**src/rtl/mul16_seq_ctrl.sv**
```systemverilog
// ---------------------------------------------------------------------------
// mul16_seq_ctrl
//   Sequential 16x16 unsigned multiplier. One combinational 8x8 carry-save
//   array multiplier is reused over four partial-product steps. The partial
//   products are accumulated into a 32-bit product.
//
//   Ports
//     clk        in   system clock, rising edge
//     rst_n      in   synchronous active-low reset
//     in_valid   in   operand pair valid
//     in_ready   out  operands accepted (high only while idle)
//     a, b       in   16-bit unsigned operands
//     out_valid  out  product valid (high only while done)
//     out_ready  in   consumer takes the product
//     product    out  32-bit unsigned result
//     busy       out  operation in flight or result waiting
//
//   Multiplier8x8_CSA
//     i_a, i_b   in   8-bit unsigned operands
//     o_p        out  16-bit unsigned product, purely combinational
// ---------------------------------------------------------------------------

module Multiplier8x8_CSA (
    input  logic [7:0]  i_a,
    input  logic [7:0]  i_b,
    output logic [15:0] o_p
);
    // Partial-product rows, each already shifted into its column position.
    logic [15:0] w_pp  [8];
    // Running carry-save pair after each row is folded in.
    logic [15:0] w_sum [8];
    logic [15:0] w_cry [8];
    // Majority (carry) of each 3:2 compression, before the left shift.
    logic [15:0] w_maj [7];

    genvar gi;
    generate
        for (gi = 0; gi < 8; gi++) begin : g_pp
            assign w_pp[gi] = {8'h00, i_a & {8{i_b[gi]}}} << gi;
        end
    endgenerate

    assign w_sum[0] = w_pp[0];
    assign w_cry[0] = 16'h0000;

    // Rows 1..7 each go through a 3:2 compressor. The true product fits in
    // 16 bits, so carries shifted past bit 15 can be dropped: the pair stays
    // correct modulo 2^16.
    generate
        for (gi = 1; gi < 8; gi++) begin : g_csa
            assign w_sum[gi]   = w_sum[gi-1] ^ w_cry[gi-1] ^ w_pp[gi];
            assign w_maj[gi-1] = (w_sum[gi-1] & w_cry[gi-1])
                               | (w_sum[gi-1] & w_pp[gi])
                               | (w_cry[gi-1] & w_pp[gi]);
            assign w_cry[gi]   = w_maj[gi-1] << 1;
        end
    endgenerate

    // Final carry-propagate add resolves the carry-save pair.
    assign o_p = w_sum[7] + w_cry[7];
endmodule

module mul16_seq_ctrl #(
    parameter bit EARLY_ZERO = 1'b1
) (
    input  logic        clk,
    input  logic        rst_n,
    input  logic        in_valid,
    output logic        in_ready,
    input  logic [15:0] a,
    input  logic [15:0] b,
    output logic        out_valid,
    input  logic        out_ready,
    output logic [31:0] product,
    output logic        busy
);
    typedef enum logic [1:0] {
        S_IDLE = 2'd0,
        S_CALC = 2'd1,
        S_DONE = 2'd2
    } state_t;

    state_t      r_state;
    state_t      w_state_nxt;
    logic [1:0]  r_step;
    logic [15:0] r_a;
    logic [15:0] r_b;
    logic [31:0] r_acc;

    logic        w_accept;
    logic        w_drain;
    logic        w_zero_op;
    logic [7:0]  w_mul_a;
    logic [7:0]  w_mul_b;
    logic [15:0] w_pp16;
    logic [4:0]  w_shift;
    logic [31:0] w_pp_ext;

    assign w_accept  = in_valid && (r_state == S_IDLE);
    assign w_drain   = out_ready && (r_state == S_DONE);
    assign w_zero_op = EARLY_ZERO && ((a == 16'h0000) || (b == 16'h0000));

    // step[0] picks the high byte of b, step[1] the high byte of a:
    //   0: aL*bL  1: aL*bH  2: aH*bL  3: aH*bH
    assign w_mul_a = r_step[1] ? r_a[15:8] : r_a[7:0];
    assign w_mul_b = r_step[0] ? r_b[15:8] : r_b[7:0];

    // Shift is 8 per high byte involved: 0, 8, 8, 16.
    assign w_shift = {r_step[1] & r_step[0], r_step[1] ^ r_step[0], 3'b000};

    Multiplier8x8_CSA u_mul8 (
        .i_a (w_mul_a),
        .i_b (w_mul_b),
        .o_p (w_pp16)
    );

    assign w_pp_ext = {16'h0000, w_pp16} << w_shift;

    always_comb begin
        w_state_nxt = r_state;
        case (r_state)
            S_IDLE: if (w_accept) w_state_nxt = w_zero_op ? S_DONE : S_CALC;
            S_CALC: if (r_step == 2'd3) w_state_nxt = S_DONE;
            S_DONE: if (w_drain) w_state_nxt = S_IDLE;
            default: w_state_nxt = S_IDLE;
        endcase
    end

    always_ff @(posedge clk) begin
        if (!rst_n) begin
            r_state <= S_IDLE;
            r_step  <= 2'd0;
            r_a     <= 16'h0000;
            r_b     <= 16'h0000;
            r_acc   <= 32'h0000_0000;
        end else begin
            r_state <= w_state_nxt;
            case (r_state)
                S_IDLE: begin
                    if (w_accept) begin
                        r_a   <= a;
                        r_b   <= b;
                        r_acc <= 32'h0000_0000;
                        r_step <= 2'd0;
                    end
                end
                S_CALC: begin
                    // Max result 0xFFFE0001, so the 32-bit sum never wraps.
                    r_acc  <= r_acc + w_pp_ext;
                    r_step <= r_step + 2'd1;
                end
                default: ;
            endcase
        end
    end

    assign in_ready  = (r_state == S_IDLE);
    assign out_valid = (r_state == S_DONE);
    assign busy      = (r_state != S_IDLE);
    // Holds the last result in IDLE; consumers must qualify with out_valid.
    assign product   = r_acc;
endmodule

```
**config.mk**
```make
export PLATFORM = asap7
export DESIGN_NAME = mul16_seq_ctrl
export DESIGN_NICKNAME = d
export VERILOG_FILES = /design/src/rtl/mul16_seq_ctrl.sv
export SDC_FILE = /design/constraint.sdc
export NUM_CORES = 1
export LEC_CHECK = 0
export ABC_AREA = 1
export BUFFER_PORTS_ARGS = -buffer_cell BUFx2_ASAP7_75t_R
export CORE_MARGIN = 1.2
export CORE_UTILIZATION = 44
export CORNER = TC
export CTS_CLUSTER_SIZE = 16
export DETAILED_ROUTE_END_ITERATION = 12
export PLACE_DENSITY_LB_ADDON = 0.05
export SYNTH_ARGS = -nofsm -noshare
export SYNTH_HDL_FRONTEND = slang
export SYNTH_SLANG_ARGS = --single-unit
```
**constraint.sdc**
```tcl
# times in ps, capacitances in fF
create_clock -name clk -period 950 [get_ports clk]
set_input_delay 95 -clock clk [delete_from_list [all_inputs] [get_ports clk]]
set_output_delay 95 -clock clk [all_outputs]
set_load 0.5 [all_outputs]
```
==> out/qor.txt, run 1 <==
syn_area_per_cell -> 0.107 µm²
DR iter-0 viols -> 155
pre-CTS setup slack -> -56.7 ps
largest net degree at the start of global routing -> 66
Sum Neg Setup Slack -> -604 ps
Worst-Skew Late Latency -> 66 ps
RD Place Congestion -> 0.571
Finish-stage setup viols -> 18
setup ws final -> -41.1 ps
critical path class -> reg2reg
CTS Sinks -> 68
Antenna Cells -> 0
Total Die Area -> 331 µm²
final-stage net count -> 1261
Yosys reg bits -> 68
Fin. Hold Viols -> 0
syn nets -> 1110
hpwl dp -> 2030 µm
share of cells above drive strength 1 -> 35.9%
DRT antenna net count -> 0
die width -> 18.2 µm
PwrDens -> 2810 nW/µm²
vias per cell -> 6.45
routed vias -> 8369
Rows -> 57
Core ar. -> 242 µm²
all-layer global routing usage -> 9.36%
ys flop type -> DFFHQNx1
drt first pass iters -> 4
clk slew on worst S/H paths -> 26 ps
Synth cell types -> 38
most frequent CP cell -> FAx1
worst endpoint required time -> 1000 ps
fillers -> 1443
reg-to-reg critical path startpoint -> r_step[1]
area growth from synthesis to layout -> 17.8%
M3 Wirelength -> 1120 µm
total CTS buffers -> 9
WHS -> 66.0 ps
vias in the first global route -> 7764
Starting Density -> 45.4%
Arrival @ worst endpoint -> 1041 ps
Die Ht -> 18.2 µm
critical path launch point type -> flip-flop
global route total overflow -> 0
Rel. slew slack -> 28.5%
Reg2Reg Depth -> 34
CTS max path bufs -> 2
Top Ports -> 71
Reg2Reg Setup Slack -> -41 ps
hold_sp -> product[29]
WL/cell -> 1.89 µm
HP Class -> reg2reg
fin util -> 53.5%
leakage power -> 132 nW
Worst-Margin Slew -> 229 ps
htree depth -> 3
wirelength, routed -> 2450 µm
clk_skew -> 4.28 ps
min cycle time layout -> 991 ps
MaxCap Viol Count -> 0
RSZ-0062 raised after global routing -> yes
crit-path max FO -> 4
first-pass GRT wire length -> 3930 µm
Slew Viols, Final -> 0
ys async rst share -> 0%
routed wl M4 -> 179 µm
CP Capture Type -> flip-flop
CP peak stage delay -> 68 ps
Peak VDD IR -> 0.000950 V
wire length on M2 -> 1120 µm
hold depth -> 2
Highest Clock Rate -> 1010 MHz
IO Port Bufs -> 70
sequential cell area fraction in the yosys report -> 18.0%
DRC violations left -> 0
reg2reg end -> product[29]
post-synthesis instance total -> 1029
Hold-fix buffers, CTS -> 0
status -> complete, but fails checks
cell area after synthesis -> 110 µm²
worst-path cell with the longest stage delay -> DFFHQNx2
CTS tree -> built
period utilisation layout -> 104%
worst hold endpoint -> product[29]
violated checks -> negative setup slack
yosys synthesis warning count -> 1
Clock Tree Root -> BUFx4
==> cell usage in the layout, fill, tap and decap left out, types with 4 or more instances in the layout <==
cell type	n
INVx1	217
NAND2x1	130
BUFx3	94
NOR2x1	78
BUFx2	70
DFFHQNx1	67
AND2x2	60
AOI21x1	58
AO21x1	55
FAx1	45
OAI21x1	40
OA211x2	36
NAND2x2	26
OA21x2	25
XOR2x2	24
AND3x1	18
INVx2	14
NOR2x2	13
BUFx6f	13
AO32x1	10
OR3x1	9
BUFx4	9
MAJx2	8
AND2x4	7
OR2x2	6
NOR3x1	5
NAND3x1	5
AOI22x1	5
AND4x1	5
XNOR2x2	4
AND5x1	4
==> flip-flops by register name, summed over array words and instances (netlist names) <==
register,flops
product,32
r_b,16
r_step,2
r_state,2
r_a,16
==> cell usage after synthesis (4+ instances only) <==
cell      count  area (µm²)
INVx2         7       0.408
AND4x1        5       0.510
AOI22x1       5       0.729
AND2x2       65        5.69
AND5x1        4       0.467
OR3x1         9       0.787
INVx1       225        9.84
OA21x2       25        2.55
FAx1         45        9.19
AO32x1       10        1.17
NOR2x1       81        7.09
OA211x2      36        4.20
NOR3x1        5       0.802
DFFHQNx1     68        19.8
AO21x1       56        4.90
XNOR2x2       4       0.642
AOI21x1      58        6.77
MAJx2         8        1.05
OAI21x1      40        4.67
NAND2x1     136        11.9
NAND2x2      20        2.92
NAND3x1       6       0.962
BUFx2        33        2.41
NOR2x2       10        1.46
XOR2x2       24        3.85
AND3x1       20        1.75
OR2x2         6       0.525
==> critical path, delay by kind of cell (launching register included) <==
family	cells	cell delay (ps)
fa+ha+maj	8	356
simple gates	8	159
flops	1	68
buf+inv	9	175
compound gates	7	141
xor+xnor	2	72
==> what timing repair did <==
action | 4_1_cts | 5_1_grt
resized for setup | 12 | 4
endpoints found under the setup margin | 19 | 21
pin swaps | 44 | 15
setup buffers | 4 | 7
==> worst max-delay path by stage <==
stage | slack, ps | startpoint | end | cells after the start
after detailed placement | -57 | r_step[1] | product[21] | 32
after floorplan | -75 | r_step[1] | product[23] | 35
after global routing | -86 | r_step[1] | product[31] | 35
after CTS | -54 | r_step[1] | product[23] | 35
final | -41 | r_step[1] | product[29] | 34
after global placement | -46 | r_step[1] | product[21] | 32
==> layout make-up <==
class	count	area, µm²	share of cell area, %
multi-input cells	691	77.8	60.1
repair buffers	177	15.2	11.8
clock inverters	1	0.117	0.0901
clock buffers	14	2.64	2.04
inverters	233	10.5	8.11
well taps	114	3.32	2.57
flip-flops and latches	68	19.8	15.3
==> stage by stage <==
step / instances / cell area [µm²] / power [W]
3_3_place_gp: 1272 / 125 / 0.000272
6_report: 1298 / 129 / 0.000363
4_1_cts: 1291 / 129 / 0.000365
3_5_place_dp: 1272 / 125 / 0.000272
5_1_grt: 1298 / 129 / 0.000377
2_1_floorplan: 1029 / 111 / 0.000233
==> routing by layer <==
metal | track usage, % | part of all wire (%)
M3 | 17.5 | 45
M4 | 2.37 | 7.3
M7 | 0 | 0
M2 | 24.3 | 46
M6 | 0 | 0
M5 | 1.43 | 1.3
==> power breakdown <==
group          internal [W]  total [W]  leakage (nW)  switching [W]
Combinational     0.0000724   0.000171           113      0.0000981
Clock             0.0000579  0.0000936          3.99      0.0000358
Sequential        0.0000939  0.0000991          15.2     0.00000517
Total              0.000224   0.000363           132       0.000139
==> logic make-up after synthesis <==
| kind of cell | after synthesis | share of synthesized area (%) |
|---|---|---|
| simple gates | 370 | 32.2 |
| buf+inv | 270 | 12.2 |
| compound gates | 236 | 23.5 |
| flops | 68 | 18.0 |
| fa+ha+maj | 53 | 9.32 |
| xor+xnor | 32 | 4.72 |
No activity file was read; power rests on OpenSTA's default activity.
==> inputs of run 2 (changes only) <==
- CORE_UTILIZATION: 44 -> 45
- TNS_END_PERCENT: unset -> 50
==> run 2 against run 1 <==
  * Combinational power about the same
  * Highest routed layer unchanged
  * Cell count is 0.85% higher
  * The flow still finishes with violations (negative setup slack)
  * Utilization is 0.44 points higher
  * Register-to-register slack got worse by 7 ps
  * Clock skew is 0.22 ps lower
  * Clock-buffer cell count fell by 2
  * Final area decreased by 0.23%
  * Sequential cell count is the same
==> out/qor.txt, run 2 (synthesis gave the netlist of run 1 again) <==
WL/cell -> 1.84 µm
Arrival @ worst endpoint -> 1048 ps
worst endpoint required time -> 1000 ps
global route total overflow -> 0
critical path class -> reg2reg
vias in the first global route -> 7877
Clock Tree Root -> BUFx4
Reg2Reg Setup Slack -> -48 ps
Finish-stage setup viols -> 19
CP Capture Type -> flip-flop
IO Port Bufs -> 70
DRC violations left -> 0
reg-to-reg critical path startpoint -> r_step[1]
drt first pass iters -> 4
routed vias -> 8237
leakage power -> 131 nW
share of cells above drive strength 1 -> 36.4%
first-pass GRT wire length -> 3860 µm
commonest non-fill, non-tap cells in the layout -> INVx1, NAND2x1, BUFx3
Worst-Skew Late Latency -> 67 ps
RSZ-0062 raised after global routing -> yes
HP Class -> reg2reg
most frequent CP cell -> FAx1
Fin. Hold Viols -> 0
largest net degree at the start of global routing -> 66
Rows -> 57
violated checks -> negative setup slack
Core ar. -> 239 µm²
clk_skew -> 4.05 ps
total CTS buffers -> 9
area growth from synthesis to layout -> 17.6%
Top Ports -> 71
min cycle time layout -> 998 ps
worst-path cell with the longest stage delay -> DFFHQNx2
crit-path max FO -> 4
Highest Clock Rate -> 1000 MHz
CTS Sinks -> 68
RD Place Congestion -> 0.581
setup ws final -> -47.8 ps
Starting Density -> 45.9%
vias per cell -> 6.29
Peak VDD IR -> 0.00126 V
post-route insts no fill -> 1309
wirelength, routed -> 2410 µm
Antenna Cells -> 0
DR iter-0 viols -> 151
Sum Neg Setup Slack -> -748 ps
Crit. Startpoint -> r_step[1]
final-stage net count -> 1271
WHS -> 65.9 ps
all-layer global routing usage -> 9.27%
Hold-fix buffers, CTS -> 0
period utilisation layout -> 105%
MaxCap Viol Count -> 0
status -> complete, but fails checks
PwrDens -> 2710 nW/µm²
most common cell after layout, fill and taps aside -> INVx1
Rel. slew slack -> 27.5%
CTS max path bufs -> 2
Die Ht -> 18.0 µm
dpl cells -> 1283
die width -> 18.0 µm
critical path launch point type -> flip-flop
htree depth -> 3
Slew Viols, Final -> 0
hold_sp -> product[30]
DRT antenna net count -> 0
CTS tree -> built
Worst-Margin Slew -> 232 ps
Total Die Area -> 325 µm²
CP peak stage delay -> 72 ps
hpwl dp -> 2020 µm
clk slew on worst S/H paths -> 27 ps
max FFs per register -> 32
[run 2: changes by cell type in the layout (fill, tap and decap cells not counted), moves of 2 or more]
cell / before / now
AND2x2: 60 / 63
BUFx6f: 13 / 9
INVx5: 0 / 3
AND2x4: 7 / 4
INVx1: 217 / 219
BUFx24: 3 / 1
BUFx3: 94 / 108
AND3x4: 2 / 0
[run 2: timing repair]
action / CTS / global route
gates cloned: 0 / 0
setup buffers: 6 / 4
pin swaps: 24 / 18
endpoints found under the setup margin: 19 / 21
gates resized for setup: 7 / 4
[run 2: report_power, final]
| part | switching [W] | internal, W | total (W) | leakage [nW] |
|---|---|---|---|---|
| sequential | 0.00000508 | 0.0000939 | 0.0000990 | 15.2 |
| clock | 0.0000385 | 0.0000390 | 0.0000776 | 2.94 |
| combinational | 0.0000976 | 0.0000757 | 0.000173 | 113 |
[run 2: routing by layer]
layer / wire (µm) / vias up / track usage (%)
M7: 0 / - / 0
M4: 116 / 44 / 1.81
M3: 1320 / 253 / 21.2
M1: - / 3417 / -
M2: 934 / 4523 / 20.0
M5: 39 / 0 / 1.48
M6: 0 / 0 / 0
[run 2: through the flow]
stage | cell area [µm²] | utilization [%] | setup WS (ps) | total power (W)
detailed placement | 126 | 52.5 | -53.6 | 0.000274
CTS | 129 | 53.8 | -53.2 | 0.000351
global route | 129 | 54.0 | -90.6 | 0.000363
floorplan | 111 | - | -75.7 | 0.000232
global placement | 126 | 52.5 | -40.3 | 0.000273
finish | 129 | 54.0 | -47.8 | 0.000350
[run 2: critical path, delay by kind of cell (launching register included)]
family,cells,cell delay [ps]
DFF,1,72
buffers and inverters,7,152
xor gates and xnor gates,2,70
AOI/OAI and AO/OA,11,225
and+or+nand+nor,6,121
adders and majority gates,8,334
[run 2: cell type report]
class                   count  area, µm²
multi-input cells         691       77.5
clock inverters             4      0.423
inverters                 233       10.5
well taps                 114       3.32
repair buffers            187       15.9
flip-flops and latches     68       19.8
clock buffers              12       1.76
fillers                  1450        110
[run 2: worst paths after layout]
path,endpoint,cells past startpoint
worst min register to register,product[30],2
worst max-delay path,product[30],34
worst min-delay path,product[30],2
worst max register to register,product[30],34
==> inputs of run 3 (changes only) <==
- CELL_PAD_IN_SITES_DETAIL_PLACEMENT: unset -> 1
- CELL_PAD_IN_SITES_GLOBAL_PLACEMENT: unset -> 1
- CORE_UTILIZATION: 45 -> 43
==> run 3 against run 2 <==
  * The flow still finishes with violations (negative setup slack)
  * Non-clock buffer count increased by 1
  * Sequential share of layout area decreased by 0.076 points
  * Clock power increased by 5.7%
  * First-iteration DRC count decreased by 40%
  * Via count increased by 1.2%
  * Clock-buffer cell count decreased by 1
  * Fmax decreased by 0.24%
  * Critical path type unchanged
  * Largest cell class unchanged
==> out/qor.txt, run 3 (synthesis gave the netlist of run 1 again) <==
status -> complete, but fails checks
violated checks -> negative setup slack
worst endpoint required time -> 1000 ps
Rows -> 58
commonest non-fill, non-tap cells in the layout -> INVx1, NAND2x1, BUFx3
Worst-Margin Slew -> 219 ps
Worst-Skew Late Latency -> 68 ps
largest net degree at the start of global routing -> 56
worst-path cell with the longest stage delay -> DFFHQNx2
PwrDens -> 2720 nW/µm²
Highest Clock Rate -> 1000 MHz
leakage power -> 131 nW
Slew Viols, Final -> 0
share of cells above drive strength 1 -> 36.5%
wire length on M2 -> 1000 µm
crit-path max FO -> 4
most frequent CP cell -> FAx1
DR iter-0 viols -> 91
Max Used Layer -> M5
CP peak stage delay -> 67 ps
fin area -> 130 µm²
routed wl M4 -> 114 µm
P_int -> 0.000209 W
fraction of power consumed by sequential logic -> 27.8%
routed vias -> 8332
total CTS buffers -> 9
Hold-fix buffers, CTS -> 0
Rel. slew slack -> 31.6%
Arrival @ worst endpoint -> 1050 ps
Finish-stage setup viols -> 19
pre-CTS setup slack -> -61.6 ps
most common cell after layout, fill and taps aside -> INVx1
DRC violations left -> 0
post-route insts no fill -> 1312
Clock Tree Root -> BUFx4
CTS max path bufs -> 2
Total Die Area -> 338 µm²
Starting Density -> 44.0%
first-pass GRT wire length -> 4180 µm
Sw Share -> 40.8%
all-layer global routing usage -> 9.60%
period utilisation layout -> 105%
P_sw -> 0.000144 W
final-stage net count -> 1272
clk_skew -> 6.29 ps
Die Ht -> 18.4 µm
Peak VDD IR -> 0.000986 V
drt first pass iters -> 6
RD Place Congestion -> 0.558
Total Power -> 0.000354 W
WL/cell -> 1.99 µm
Reg2Reg Setup Slack -> -50 ps
setup ws final -> -50.2 ps
Core ar. -> 249 µm²
htree depth -> 3
Top Ports -> 71
Antenna Cells -> 0
clock group share of total power -> 23.2%
combinational share of power -> 49.0%
hpwl dp -> 2200 µm
vias in the first global route -> 8362
WHS -> 66.3 ps
placed instance area -> 126 µm²
Fin. Hold Viols -> 0
vias per cell -> 6.35
MaxCap Viol Count -> 0
M3 Wirelength -> 1450 µm
CTS Sinks -> 68
wirelength, routed -> 2620 µm
area growth from synthesis to layout -> 18.2%
min cycle time layout -> 1000 ps
HP Class -> reg2reg
IO Port Bufs -> 70
DRT antenna net count -> 0
max FFs per register -> 32
global route total overflow -> 0
CP Capture Type -> flip-flop
fillers -> 1978
critical path launch point type -> flip-flop
RSZ-0062 raised after global routing -> yes
clk slew on worst S/H paths -> 30 ps
dpl cells -> 1286
critical path class -> reg2reg
die width -> 18.4 µm
CTS tree -> built
[run 3: cell types whose count changed in the layout (fill, tap and decap cells not counted), sizes merged]
cell	change
CKINVDC	+2
INV	-1
[run 3: area by class of cell]
cell class	count	area (µm²)	share of cell area, %
multi-input combinational	691	77.6	59.8
sequential	68	19.8	15.3
tap	116	3.38	2.61
timing repair buffer	188	15.8	12.2
clock inverter	5	0.948	0.730
clock buffer	11	1.79	1.38
inverter	233	10.5	8.06
[run 3: what timing repair did]
item	in CTS	in global routing
pin swaps	36	39
setup endpoints to repair	19	21
resized for setup	7	9
endpoints found under the hold margin	0	0
setup buffers	8	2
[run 3: routing by layer]
layer	vias up	track usage (%)
M5	0	1.78
M3	236	22.2
M7	-	0
M1	3423	-
M4	55	1.86
M6	0	0
M2	4618	20.1
[run 3: worst paths after layout]
kind,endpoint,start,cells past startpoint
min reg2reg,product[26],product[26],2
max reg2reg,product[23],r_step[1],36
min,product[26],product[26],2
max,product[23],r_step[1],36
[run 3: power groups by stage]
stage               sequential [W]  clock (W)  combinational [W]
floorplan                 0.000101          0           0.000131
global placement          0.000102          0           0.000170
detailed placement        0.000102          0           0.000171
CTS                      0.0000983  0.0000828           0.000172
global route             0.0000986  0.0000859           0.000183
finish                   0.0000982  0.0000820           0.000173
[run 3: critical path, delay by kind of cell (launching register included)]
| kind | cells | cell delay [ps] |
|---|---|---|
| adder cells (fa/ha/maj) | 8 | 316 |
| AO/OA/AOI/OAI | 9 | 214 |
| buffers and inverters | 9 | 178 |
| AND/OR/NAND/NOR | 8 | 139 |
| flip-flops | 1 | 67 |
| XOR/XNOR | 2 | 63 |
[run 3: through the flow]
stage          setup TNS, ps  utilization [%]
2_1_floorplan          -1165                -
3_3_place_gp            -651             50.3
3_5_place_dp            -966             50.3
4_1_cts                 -949             51.8
5_1_grt                -1588             52.0
6_report                -722             52.0
